===== config.mk =====
export PLATFORM = asap7
export DESIGN_NAME = adder_arbiter
export DESIGN_NICKNAME = d
export VERILOG_FILES = /design/src/rtl/adder_arbiter.sv
export SDC_FILE = /design/constraint.sdc
export NUM_CORES = 1
export LEC_CHECK = 0
export BUFFER_PORTS_ARGS = -buffer_cell BUFx3_ASAP7_75t_R
export CAP_MARGIN = 40
export CORE_MARGIN = 1.5
export CORE_UTILIZATION = 30
export CORNER = TC
export CTS_BUF_LIST = BUFx8_ASAP7_75t_R
export CTS_CLUSTER_SIZE = 25
export DETAILED_ROUTE_END_ITERATION = 8
export GPL_TIMING_DRIVEN = 0
export PLACE_DENSITY_LB_ADDON = 0.1
export SLEW_MARGIN = 20
export SYNTH_ARGS = -nofsm -noshare
export SYNTH_HDL_FRONTEND = slang
export SYNTH_SLANG_ARGS = --single-unit
export TNS_END_PERCENT = 100

===== constraint.sdc =====
# times in ps, capacitances in fF
create_clock -name clk -period 490 [get_ports clk]
set_input_delay 0 -clock clk [delete_from_list [all_inputs] [get_ports clk]]
set_output_delay 0 -clock clk [all_outputs]
set_load 1 [all_outputs]

===== src/rtl/adder_arbiter.sv =====
`timescale 1ns/1ps
`default_nettype none
// ============================================================================
// Module   : adder_arbiter (with its shared Adder)
// Purpose  : Round-robin arbiter sharing one Adder among NUM_REQ requesters.
//            Optional ADDER_ARB_SUB_EN adds two-pass A-B on the same adder.
// Revision : 1.0  initial release
// ============================================================================

module Adder #(
    parameter int n = 64
) (
    input  logic [n-1:0] a,
    input  logic [n-1:0] b,
    output logic [n-1:0] sum,
    output logic         cout
);
    assign {cout, sum} = {1'b0, a} + {1'b0, b};
endmodule

module adder_arbiter #(
    parameter  int WIDTH   = 64,
    parameter  int NUM_REQ = 4,
    localparam int IDW     = $clog2(NUM_REQ)
) (
    input  logic                     clk,
    input  logic                     rst_n,
    input  logic [NUM_REQ-1:0]       reqValid,
    output logic [NUM_REQ-1:0]       reqReady,
    input  logic [NUM_REQ*WIDTH-1:0] reqOpA,
    input  logic [NUM_REQ*WIDTH-1:0] reqOpB,
    input  logic [NUM_REQ-1:0]       reqSub,
    output logic                     rspValid,
    input  logic                     rspReady,
    output logic [IDW-1:0]           rspId,
    output logic [WIDTH:0]           rspResult
);

    typedef enum logic [1:0] {
        S_IDLE = 2'd0,
        S_ADD  = 2'd1,
`ifdef ADDER_ARB_SUB_EN
        S_INC  = 2'd2,
`endif
        S_RESP = 2'd3
    } state_t;

    state_t           r_state;
    logic [IDW-1:0]   r_last_grant;
    logic [WIDTH-1:0] r_opa;
    logic [WIDTH-1:0] r_opb;

    logic [IDW-1:0]   w_grant;
    logic             w_any;
    logic [WIDTH-1:0] w_add_a;
    logic [WIDTH-1:0] w_add_b;
    logic [WIDTH-1:0] w_sum;
    logic             w_cout;

`ifdef ADDER_ARB_SUB_EN
    logic             r_sub;
    logic [WIDTH-1:0] r_sum;
    logic             r_carry;
`else
    logic             w_unused_sub;
    assign w_unused_sub = ^reqSub;
`endif

    function automatic logic [IDW-1:0] rr_index(input logic [IDW-1:0] last, input int k);
        int t;
        t = int'(last) + k;
        if (t >= NUM_REQ) t = t - NUM_REQ;
        return IDW'(t);
    endfunction

    // First valid requester after the last grant, wrapping around.
    always_comb begin
        w_any   = 1'b0;
        w_grant = '0;
        for (int k = 1; k <= NUM_REQ; k++) begin
            if (!w_any && reqValid[rr_index(r_last_grant, k)]) begin
                w_any   = 1'b1;
                w_grant = rr_index(r_last_grant, k);
            end
        end
    end

    always_comb begin
        reqReady = '0;
        if (rst_n && (r_state == S_IDLE) && w_any) reqReady[w_grant] = 1'b1;
    end

    always_comb begin
        w_add_a = r_opa;
        w_add_b = r_opb;
`ifdef ADDER_ARB_SUB_EN
        // Second pass completes the two's-complement negation of B.
        if (r_state == S_INC) begin
            w_add_a = r_sum;
            w_add_b = WIDTH'(1);
        end else if (r_sub) begin
            w_add_b = ~r_opb;
        end
`endif
    end

    Adder #(.n(WIDTH)) u_adder (
        .a    (w_add_a),
        .b    (w_add_b),
        .sum  (w_sum),
        .cout (w_cout)
    );

    always_ff @(posedge clk or negedge rst_n) begin
        if (!rst_n) begin
            r_state      <= S_IDLE;
            r_last_grant <= IDW'(NUM_REQ - 1);
            r_opa        <= '0;
            r_opb        <= '0;
            rspValid     <= 1'b0;
            rspId        <= '0;
            rspResult    <= '0;
`ifdef ADDER_ARB_SUB_EN
            r_sub        <= 1'b0;
            r_sum        <= '0;
            r_carry      <= 1'b0;
`endif
        end else begin
            case (r_state)
                S_IDLE: begin
                    if (w_any) begin
                        // Only the granted slice is captured, so other slices never reach outputs.
                        r_opa        <= reqOpA[int'(w_grant)*WIDTH +: WIDTH];
                        r_opb        <= reqOpB[int'(w_grant)*WIDTH +: WIDTH];
                        rspId        <= w_grant;
                        r_last_grant <= w_grant;
`ifdef ADDER_ARB_SUB_EN
                        r_sub        <= reqSub[w_grant];
`endif
                        r_state      <= S_ADD;
                    end
                end
                S_ADD: begin
`ifdef ADDER_ARB_SUB_EN
                    if (r_sub) begin
                        r_sum   <= w_sum;
                        r_carry <= w_cout;
                        r_state <= S_INC;
                    end else
`endif
                    begin
                        rspResult <= {w_cout, w_sum};
                        rspValid  <= 1'b1;
                        r_state   <= S_RESP;
                    end
                end
`ifdef ADDER_ARB_SUB_EN
                S_INC: begin
                    r_sum     <= w_sum;
                    r_carry   <= r_carry | w_cout;
                    rspResult <= {r_carry | w_cout, w_sum};
                    rspValid  <= 1'b1;
                    r_state   <= S_RESP;
                end
`endif
                S_RESP: begin
                    if (rspReady) begin
                        rspValid <= 1'b0;
                        r_state  <= S_IDLE;
                    end
                end
                default: r_state <= S_IDLE;
            endcase
        end
    end

endmodule
`default_nettype wire

==> metrics.md, run 1 <==
| Metric | Value |
|---|---|
| Final Hold Viols | `0` |
| Yosys Warn Count | `1` |
| Maxcap violations | `0` |
| Num rows | `110` |
| Die width | `33.0 µm` |
| Hpwl dp | `9630 µm` |
| Synth Flop Type | `DFFASRHQNx1` |
| Slew HR | `40.3%` |
| Total core area | `889 µm²` |
| Min-Delay Path Class | `input port to register` |
| Largest net degree at the start of global routing | `76` |
| Final setup fails | `0` |
| Worst Max-Slew Pin Slew | `191 ps` |
| Tot GR Track Use | `12.2%` |
| Clock power share | `6.0%` |
| Flop pwr share | `18.6%` |
| Power Dens Cells | `15,600 mW/mm²` |
| Area after DPL | `339 µm²` |
| Period utilization | `93.5%` |
| Final Non-Filler Cells | `3,717` |
| Register area share after synthesis | `28.1%` |
| Register area | `75.8 µm²` |
| Gr ovfl total | `0` |
| Footprint of the multi-input gates | `177 µm²` |
| Startpoint types | `register` |
| DRT antenna net count | `0` |
| Fin util | `43.2%` |
| # DRC | `0` |
| Wire per inst | `3.04 µm` |
| Post-Syn Area | `269 µm²` |
| Clock tree buffer depth | `2` |
| RSZ-0062 raised after global routing | `no` |
| Crit Path Category | `register to register` |
| M3 Routed Length | `5020 µm` |
| Clock transition at path regs | `29 ps` |
| Peak supply drop | `0.00376 V` |
| Final Wtd Congestion | `0.653` |
| Top Layer Used | `M5` |
| Pre-antenna DRT Iters | `4` |
| Yosys cell types | `42` |
| Hold_buf cts | `518` |
| Inserted Clock Buffers | `17` |
| Setup Skew | `8.77 ps` |
| Internal | `3.28 mW` |
| Crit. End Element | `register` |
| Clock root cell | `BUFx8` |
| Crit path max fanout | `10` |
| Power Total | `5.97 mW` |
| Number of cells after detailed placement | `3,159` |
| Mean area per synthesized cell | `0.129 µm²` |
| IO Count | `595` |
| Area Overhead vs Synth | `42.3%` |
| Buffers added on ports | `590` |
| Worst Path Arrival | `526 ps` |
| Global-route wire length before repair | `15,900 µm` |
| Share of layout cells above drive strength 1 | `55.8%` |
| Combinational cell fraction of total power | `75.4%` |
| Count of state elements after synthesis | `200` |
| DRT iter0 DRCs | `709` |
| # H-tree levels | `4` |
| Antenna Cells | `0` |
| Final min period | `458 ps` |
| Switch share | `45.0%` |
| Vias in the first global route | `25.7k` |
| M2 Routed Length | `4330 µm` |
| Via count | `27.7k` |
| Synth Instances | `2,091` |
| Final WS setup | `31.9 ps` |
| Final setup TNS | `0 ps` |
| Nets | `3,952` |
| Pre-CTS setup slack | `44.6 ps` |
| M4 Wirelength | `1250 µm` |
| Fillers | `4,870` |
| Outcome | `finished clean` |
| Number of vias per cell | `7.45` |
| Clock tree from TritonCTS | `done` |
| Worst Hold Slack | `5.28 ps` |
| NetSw | `2.68 mW` |
| Fmax | `2180 MHz` |
| Die area | `0.00109 mm²` |
| FFs w/ async S/R, synth | `100%` |
| Slew Limit Fails | `0` |
| Clock Sink Count | `200` |
| Initial core utilization | `30.3%` |
| Post-Layout Inst Area | `383 µm²` |
| Setup repair bufs after CTS | `0` |
| Leak | `299 nW` |
| Routed WL | `11,300 µm` |
| Clk Latency, worst-skew pair | `76 ps` |
| Die height | `33.0 µm` |
| Critical path required time | `557 ps` |
## metal layers
layer | vias to the layer above | global-route usage, %
M7 | - | 0
M3 | 1909 | 22.8
M6 | 0 | 0
M5 | 0 | 4.73
M4 | 426 | 5.04
M2 | 15200 | 27.3
M1 | 10200 | -
## logic make-up after synthesis
logic type	synth area share, %
AOI/OAI and AO/OA	34.0
DFF	28.1
adders and majority gates	2.07
and+or+nand+nor	22.7
other	0.0162
buffers and inverters	6.31
xor gates and xnor gates	6.70
## layout by cell type (no fill, tap or decap), types with 8 or more instances in the layout
| cell type | synthesis | routed |
|---|---|---|
| AO221x1 | 25 | 25 |
| OR2x2 | 51 | 51 |
| AO222x2 | 118 | 118 |
| AND3x1 | 115 | 115 |
| INVx1 | 121 | 121 |
| MAJx2 | 41 | 41 |
| OR4x1 | 19 | 19 |
| AOI221x1 | 8 | 8 |
| NOR2x1 | 154 | 154 |
| AO22x1 | 12 | 12 |
| XNOR2x2 | 36 | 36 |
| AND2x2 | 141 | 141 |
| BUFx8 | 0 | 21 |
| NAND3x1 | 8 | 8 |
| XOR2x2 | 71 | 71 |
| AOI22x1 | 10 | 10 |
| DFFASRHQNx1 | 200 | 200 |
| OA21x2 | 85 | 85 |
| NAND2x1 | 90 | 90 |
| TIEHIx1 | 1 | 200 |
| AOI21x1 | 38 | 38 |
| BUFx3 | 3 | 592 |
| AOI211x1 | 13 | 13 |
| AND4x1 | 50 | 50 |
| OAI21x1 | 40 | 40 |
| AO21x1 | 353 | 353 |
| OAI22x1 | 13 | 13 |
| OA211x2 | 40 | 40 |
| BUFx2 | 157 | 682 |
| OR3x1 | 31 | 31 |
| AO211x2 | 9 | 9 |
## critical path, cell delays in order (launching register included)
cell and delay (ps):
DFFASRHQNx1 81, AND2x2 37, AO21x1 25, NAND2x1 26, NAND2x1 22, BUFx2 39
BUFx2 47, AND2x2 31, AO21x1 21, AO222x2 45, BUFx2 26, AO21x1 21
BUFx2 18
## synth_stat cells (25+ instances only)
library cell	count	share of area, %
BUFx2	157	4.2
DFFASRHQNx1	200	28
XNOR2x2	36	2.1
OR3x1	31	1.0
XOR2x2	71	4.2
MAJx2	41	2.0
AOI21x1	38	1.6
OAI21x1	40	1.7
OA211x2	40	1.7
AO222x2	118	7.7
AND2x2	141	4.6
AND4x1	50	1.9
NOR2x1	154	5.0
NAND2x1	90	2.9
AO221x1	25	1.4
OA21x2	85	3.2
INVx1	121	2.0
AND3x1	115	3.7
OR2x2	51	1.7
AO21x1	353	11
## worst paths after layout
| path | from | to | slack [ps] | depth (start not counted) |
|---|---|---|---|---|
| setup / recovery | r_last_grant[0] | r_opa[3] | 32 | 12 |
| hold / removal | reqOpB[158] | r_opb[30] | 5 | 5 |
| setup reg to reg | r_last_grant[0] | r_opa[3] | 32 | 12 |
| hold reg to reg | rspId[1] | rspId[1] | 58 | 1 |
| max in group asynchronous | rst_n | r_last_grant[1] | 304 | 7 |
| min in group asynchronous | rst_n | rspResult[3] | 19 | 6 |
## power groups by stage
stage | Clock, mW | Combinational (mW) | Sequential (mW)
2_1_floorplan | 0 | 3.24 | 1.06
3_3_place_gp | 0 | 4.06 | 1.12
3_5_place_dp | 0 | 4.09 | 1.12
4_1_cts | 0.363 | 4.49 | 1.10
5_1_grt | 0.379 | 4.69 | 1.13
6_report | 0.357 | 4.50 | 1.11
## area by class of cell
class / instances / area share [%]
Clock inverter: 13 / 0.654
Sequential cell: 200 / 19.8
Timing Repair Buffer: 1119 / 23.9
Inverter: 121 / 1.38
Clock buffer: 19 / 0.867
Tap cell: 276 / 2.10
Buffer: 160 / 3.05
Multi-Input combinational cell: 1609 / 46.0
Tie cell: 200 / 2.28
## state kept, by name, summed over array words and instances (netlist names)
register	count
rspResult	65
rspValid	1
r_opa	64
r_opb	64
rspId	2
r_last_grant	2
r_state	2
Note: power is estimated with default switching activity, not from simulation.
==> run 2: changes to the inputs <==
Settings changed: ABC_CLOCK_PERIOD_IN_PS set to 490, CTS_BUF_LIST BUFx8_ASAP7_75t_R to BUFx2_ASAP7_75t_R.
==> metrics.md, run 2 (same netlist as run 1, synthesis figures left out) <==
| Metric | Value |
|---|---|
| Inserted Clock Buffers | `17 (unchanged)` |
| Worst path top cell family by delay | `buffers and inverters` |
| Wire per inst | `2.66 µm (-12%)` |
| Routed WL | `11,700 µm (+3.6%)` |
| Final setup fails | `0 (unchanged)` |
| Clock tree buffer depth | `2 (unchanged)` |
| Crit. End Element | `register` |
| Top reg by flops | `rspResult` |
| Final Wtd Congestion | `0.653 (unchanged)` |
| Slowest stage cell, crit path | `DFFASRHQNx1` |
| Top flop regs | `rspResult: 65 flops, r_opa: 64 flops, r_opb: 64 flops` |
| Final min period | `485 ps (+26.6 ps)` |
| Slew HR | `43.6% (+3.3 points)` |
| Initial core utilization | `30.3% (unchanged)` |
| Power Dens Cells | `14,900 mW/mm² (-4.3%)` |
| # H-tree levels | `4 (unchanged)` |
| Slew Limit Fails | `0 (unchanged)` |
| Worst Path Arrival | `594 ps (+68 ps)` |
| DRT iter0 DRCs | `733 (+3.4%)` |
| Leak | `344 nW (+15%)` |
| Peak supply drop | `0.00355 V (-5.6%)` |
| Post-Layout Inst Area | `431 µm² (+12%)` |
| # DRC | `0 (unchanged)` |
| Via count | `30.9k (+11%)` |
| Die width | `33.0 µm (unchanged)` |
| Crit path max fanout | `10 (unchanged)` |
| Critical Path Max Stage Delay | `81 ps (about the same)` |
| Period utilization | `98.9% (+5.4 points)` |
| Clock root cell | `BUFx2` |
| Commonest non-fill, non-tap cell in the layout | `BUFx2` |
| Worst Max-Slew Pin Slew | `180 ps (-10.7 ps)` |
| Final Hold Viols | `0 (unchanged)` |
| Final setup TNS | `0 ps (unchanged)` |
| Hpwl dp | `9630 µm (unchanged)` |
| Num rows | `110 (unchanged)` |
| Buffers added on ports | `590 (unchanged)` |
| Largest net degree at the start of global routing | `76 (unchanged)` |
| Worst Path Buf+Inv | `6 (+2)` |
| Max FFs per register | `65 (unchanged)` |
| Share of layout cells above drive strength 1 | `63.0% (+7.2 points)` |
| Maxcap violations | `0 (unchanged)` |
| Fmax | `2060 MHz (-5.5%)` |
| Clk Latency, worst-skew pair | `111 ps (+35 ps)` |
| CP most frequent cell | `BUFx2` |
| Clock transition at path regs | `60 ps (+32 ps)` |
| Pre-antenna DRT Iters | `4 (unchanged)` |
| Die height | `33.0 µm (unchanged)` |
| Crit Path Category | `register to register` |
| Tot GR Track Use | `12.3% (+0.069 points)` |
| Area Overhead vs Synth | `59.9%` |
| RSZ-0062 raised after global routing | `no` |
| Clock tree from TritonCTS | `done` |
| Total core area | `889 µm² (unchanged)` |
| Register area | `75.8 µm² (unchanged)` |
| Global-route wire length before repair | `16,100 µm (+0.96%)` |
| Crit-path cells | `AND2x2 > AO21x1 > NAND2x1 > NAND2x1 > BUFx2 > BUFx2 > AND2x2 > AO21x1 > BUFx2 > AO222x2 > BUFx2 > BUFx2 > AO21x1 > BUFx2` |
| Antenna Cells | `0 (unchanged)` |
| Min-Delay Path Class | `input port to register` |
| Area after DPL | `339 µm² (unchanged)` |
| Fillers | `4,906 (+0.74%)` |
| Number of vias per cell | `7.03 (-5.7%)` |
| Nets | `4,626 (+17%)` |
| Most frequent cells in the layout | `BUFx2 (1,371), BUFx3 (594), AO21x1 (353)` |
| IO Count | `595 (unchanged)` |
| Vias in the first global route | `26.3k (+2.5%)` |
| Outcome | `finished clean` |
| Die area | `0.00109 mm² (unchanged)` |
| Flop-to-flop setup slack | `5 ps (-27 ps)` |
| Gr ovfl total | `0 (unchanged)` |
| Setup Skew | `14.5 ps (+5.74 ps)` |
| Startpoint types | `register` |
| Clock Sink Count | `200 (unchanged)` |
| Critical path required time | `599 ps (+42 ps)` |
| DRT antenna net count | `0 (unchanged)` |
| Footprint of the multi-input gates | `177 µm² (about the same)` |
## run 2: cell types whose count changed in the layout (fill, tap and decap cells not counted)
cell | previous run | this run
BUFx2 | 682 | 1371
AND2x2 | 141 | 140
BUFx8 | 21 | 2
INVx2 | 2 | 4
AND2x4 | 0 | 1
BUFx3 | 592 | 594
## run 2: metrics by stage
step	setup WS [ps]	hold WS, ps	power (mW)	util (%)	cells
final	5.26	13.9	6.42	48.5	4391
after global routing	1.68	0.326	6.67	48.5	4391
after CTS	1.89	-48.6	5.94	43.9	3833
after detailed placement	44.6	15.9	5.20	38.2	3159
after global placement	43.5	15.3	5.18	38.0	3156
after floorplan	68.9	-26.7	4.30	-	2290
## run 2: routing by layer
metal  up-vias  global-route usage (%)  wire, µm  share of wire, %
M7           -                       0         3             0.026
M6           2                       0         0                 0
M5           2                    4.74       688               5.9
M4         468                    4.97      1280                11
M3        2183                    23.1      5350                46
M2       16700                    27.5      4370                37
M1       11500                       -         -                 -
## run 2: path summary, 6_finish.rpt
path / start / end / cells after the start
min in group asynchronous: rst_n / rspResult[8] / 8
worst min-delay path: reqOpB[78] / r_opb[14] / 8
worst min register to register: rspId[0] / rspId[0] / 1
worst max-delay path: r_last_grant[0] / r_opa[42] / 14
worst max register to register: r_last_grant[0] / r_opa[42] / 14
max in group asynchronous: rst_n / r_last_grant[0] / 10
## run 2: worst min-delay path, delay by kind of cell
family,cells,cell delay (ps)
buf+inv,5,84
compound gates,3,62
## run 2: area by class of cell
cell class | count | share of cell area (%)
clock inverters | 15 | 0.609
tie cells | 200 | 2.03
multi-input cells | 1609 | 41.0
repair buffers | 1793 | 32.7
clock buffers | 17 | 0.288
flip-flops and latches | 200 | 17.6
well taps | 276 | 1.87
inverters | 121 | 1.23
plain buffers | 160 | 2.72
## run 2: where the power goes
| part | switching, mW | internal [mW] | leakage [nW] |
|---|---|---|---|
| clock network | 0.204 | 0.0584 | 3.27 |
| registers | 0.272 | 0.832 | 35.1 |
| logic | 2.34 | 2.71 | 306 |
## run 2: what timing repair did
action,in CTS,in global routing
setup endpoints to repair,0,6
hold buffers,642,556
setup buffers,0,2
endpoints found under the hold margin,261,123
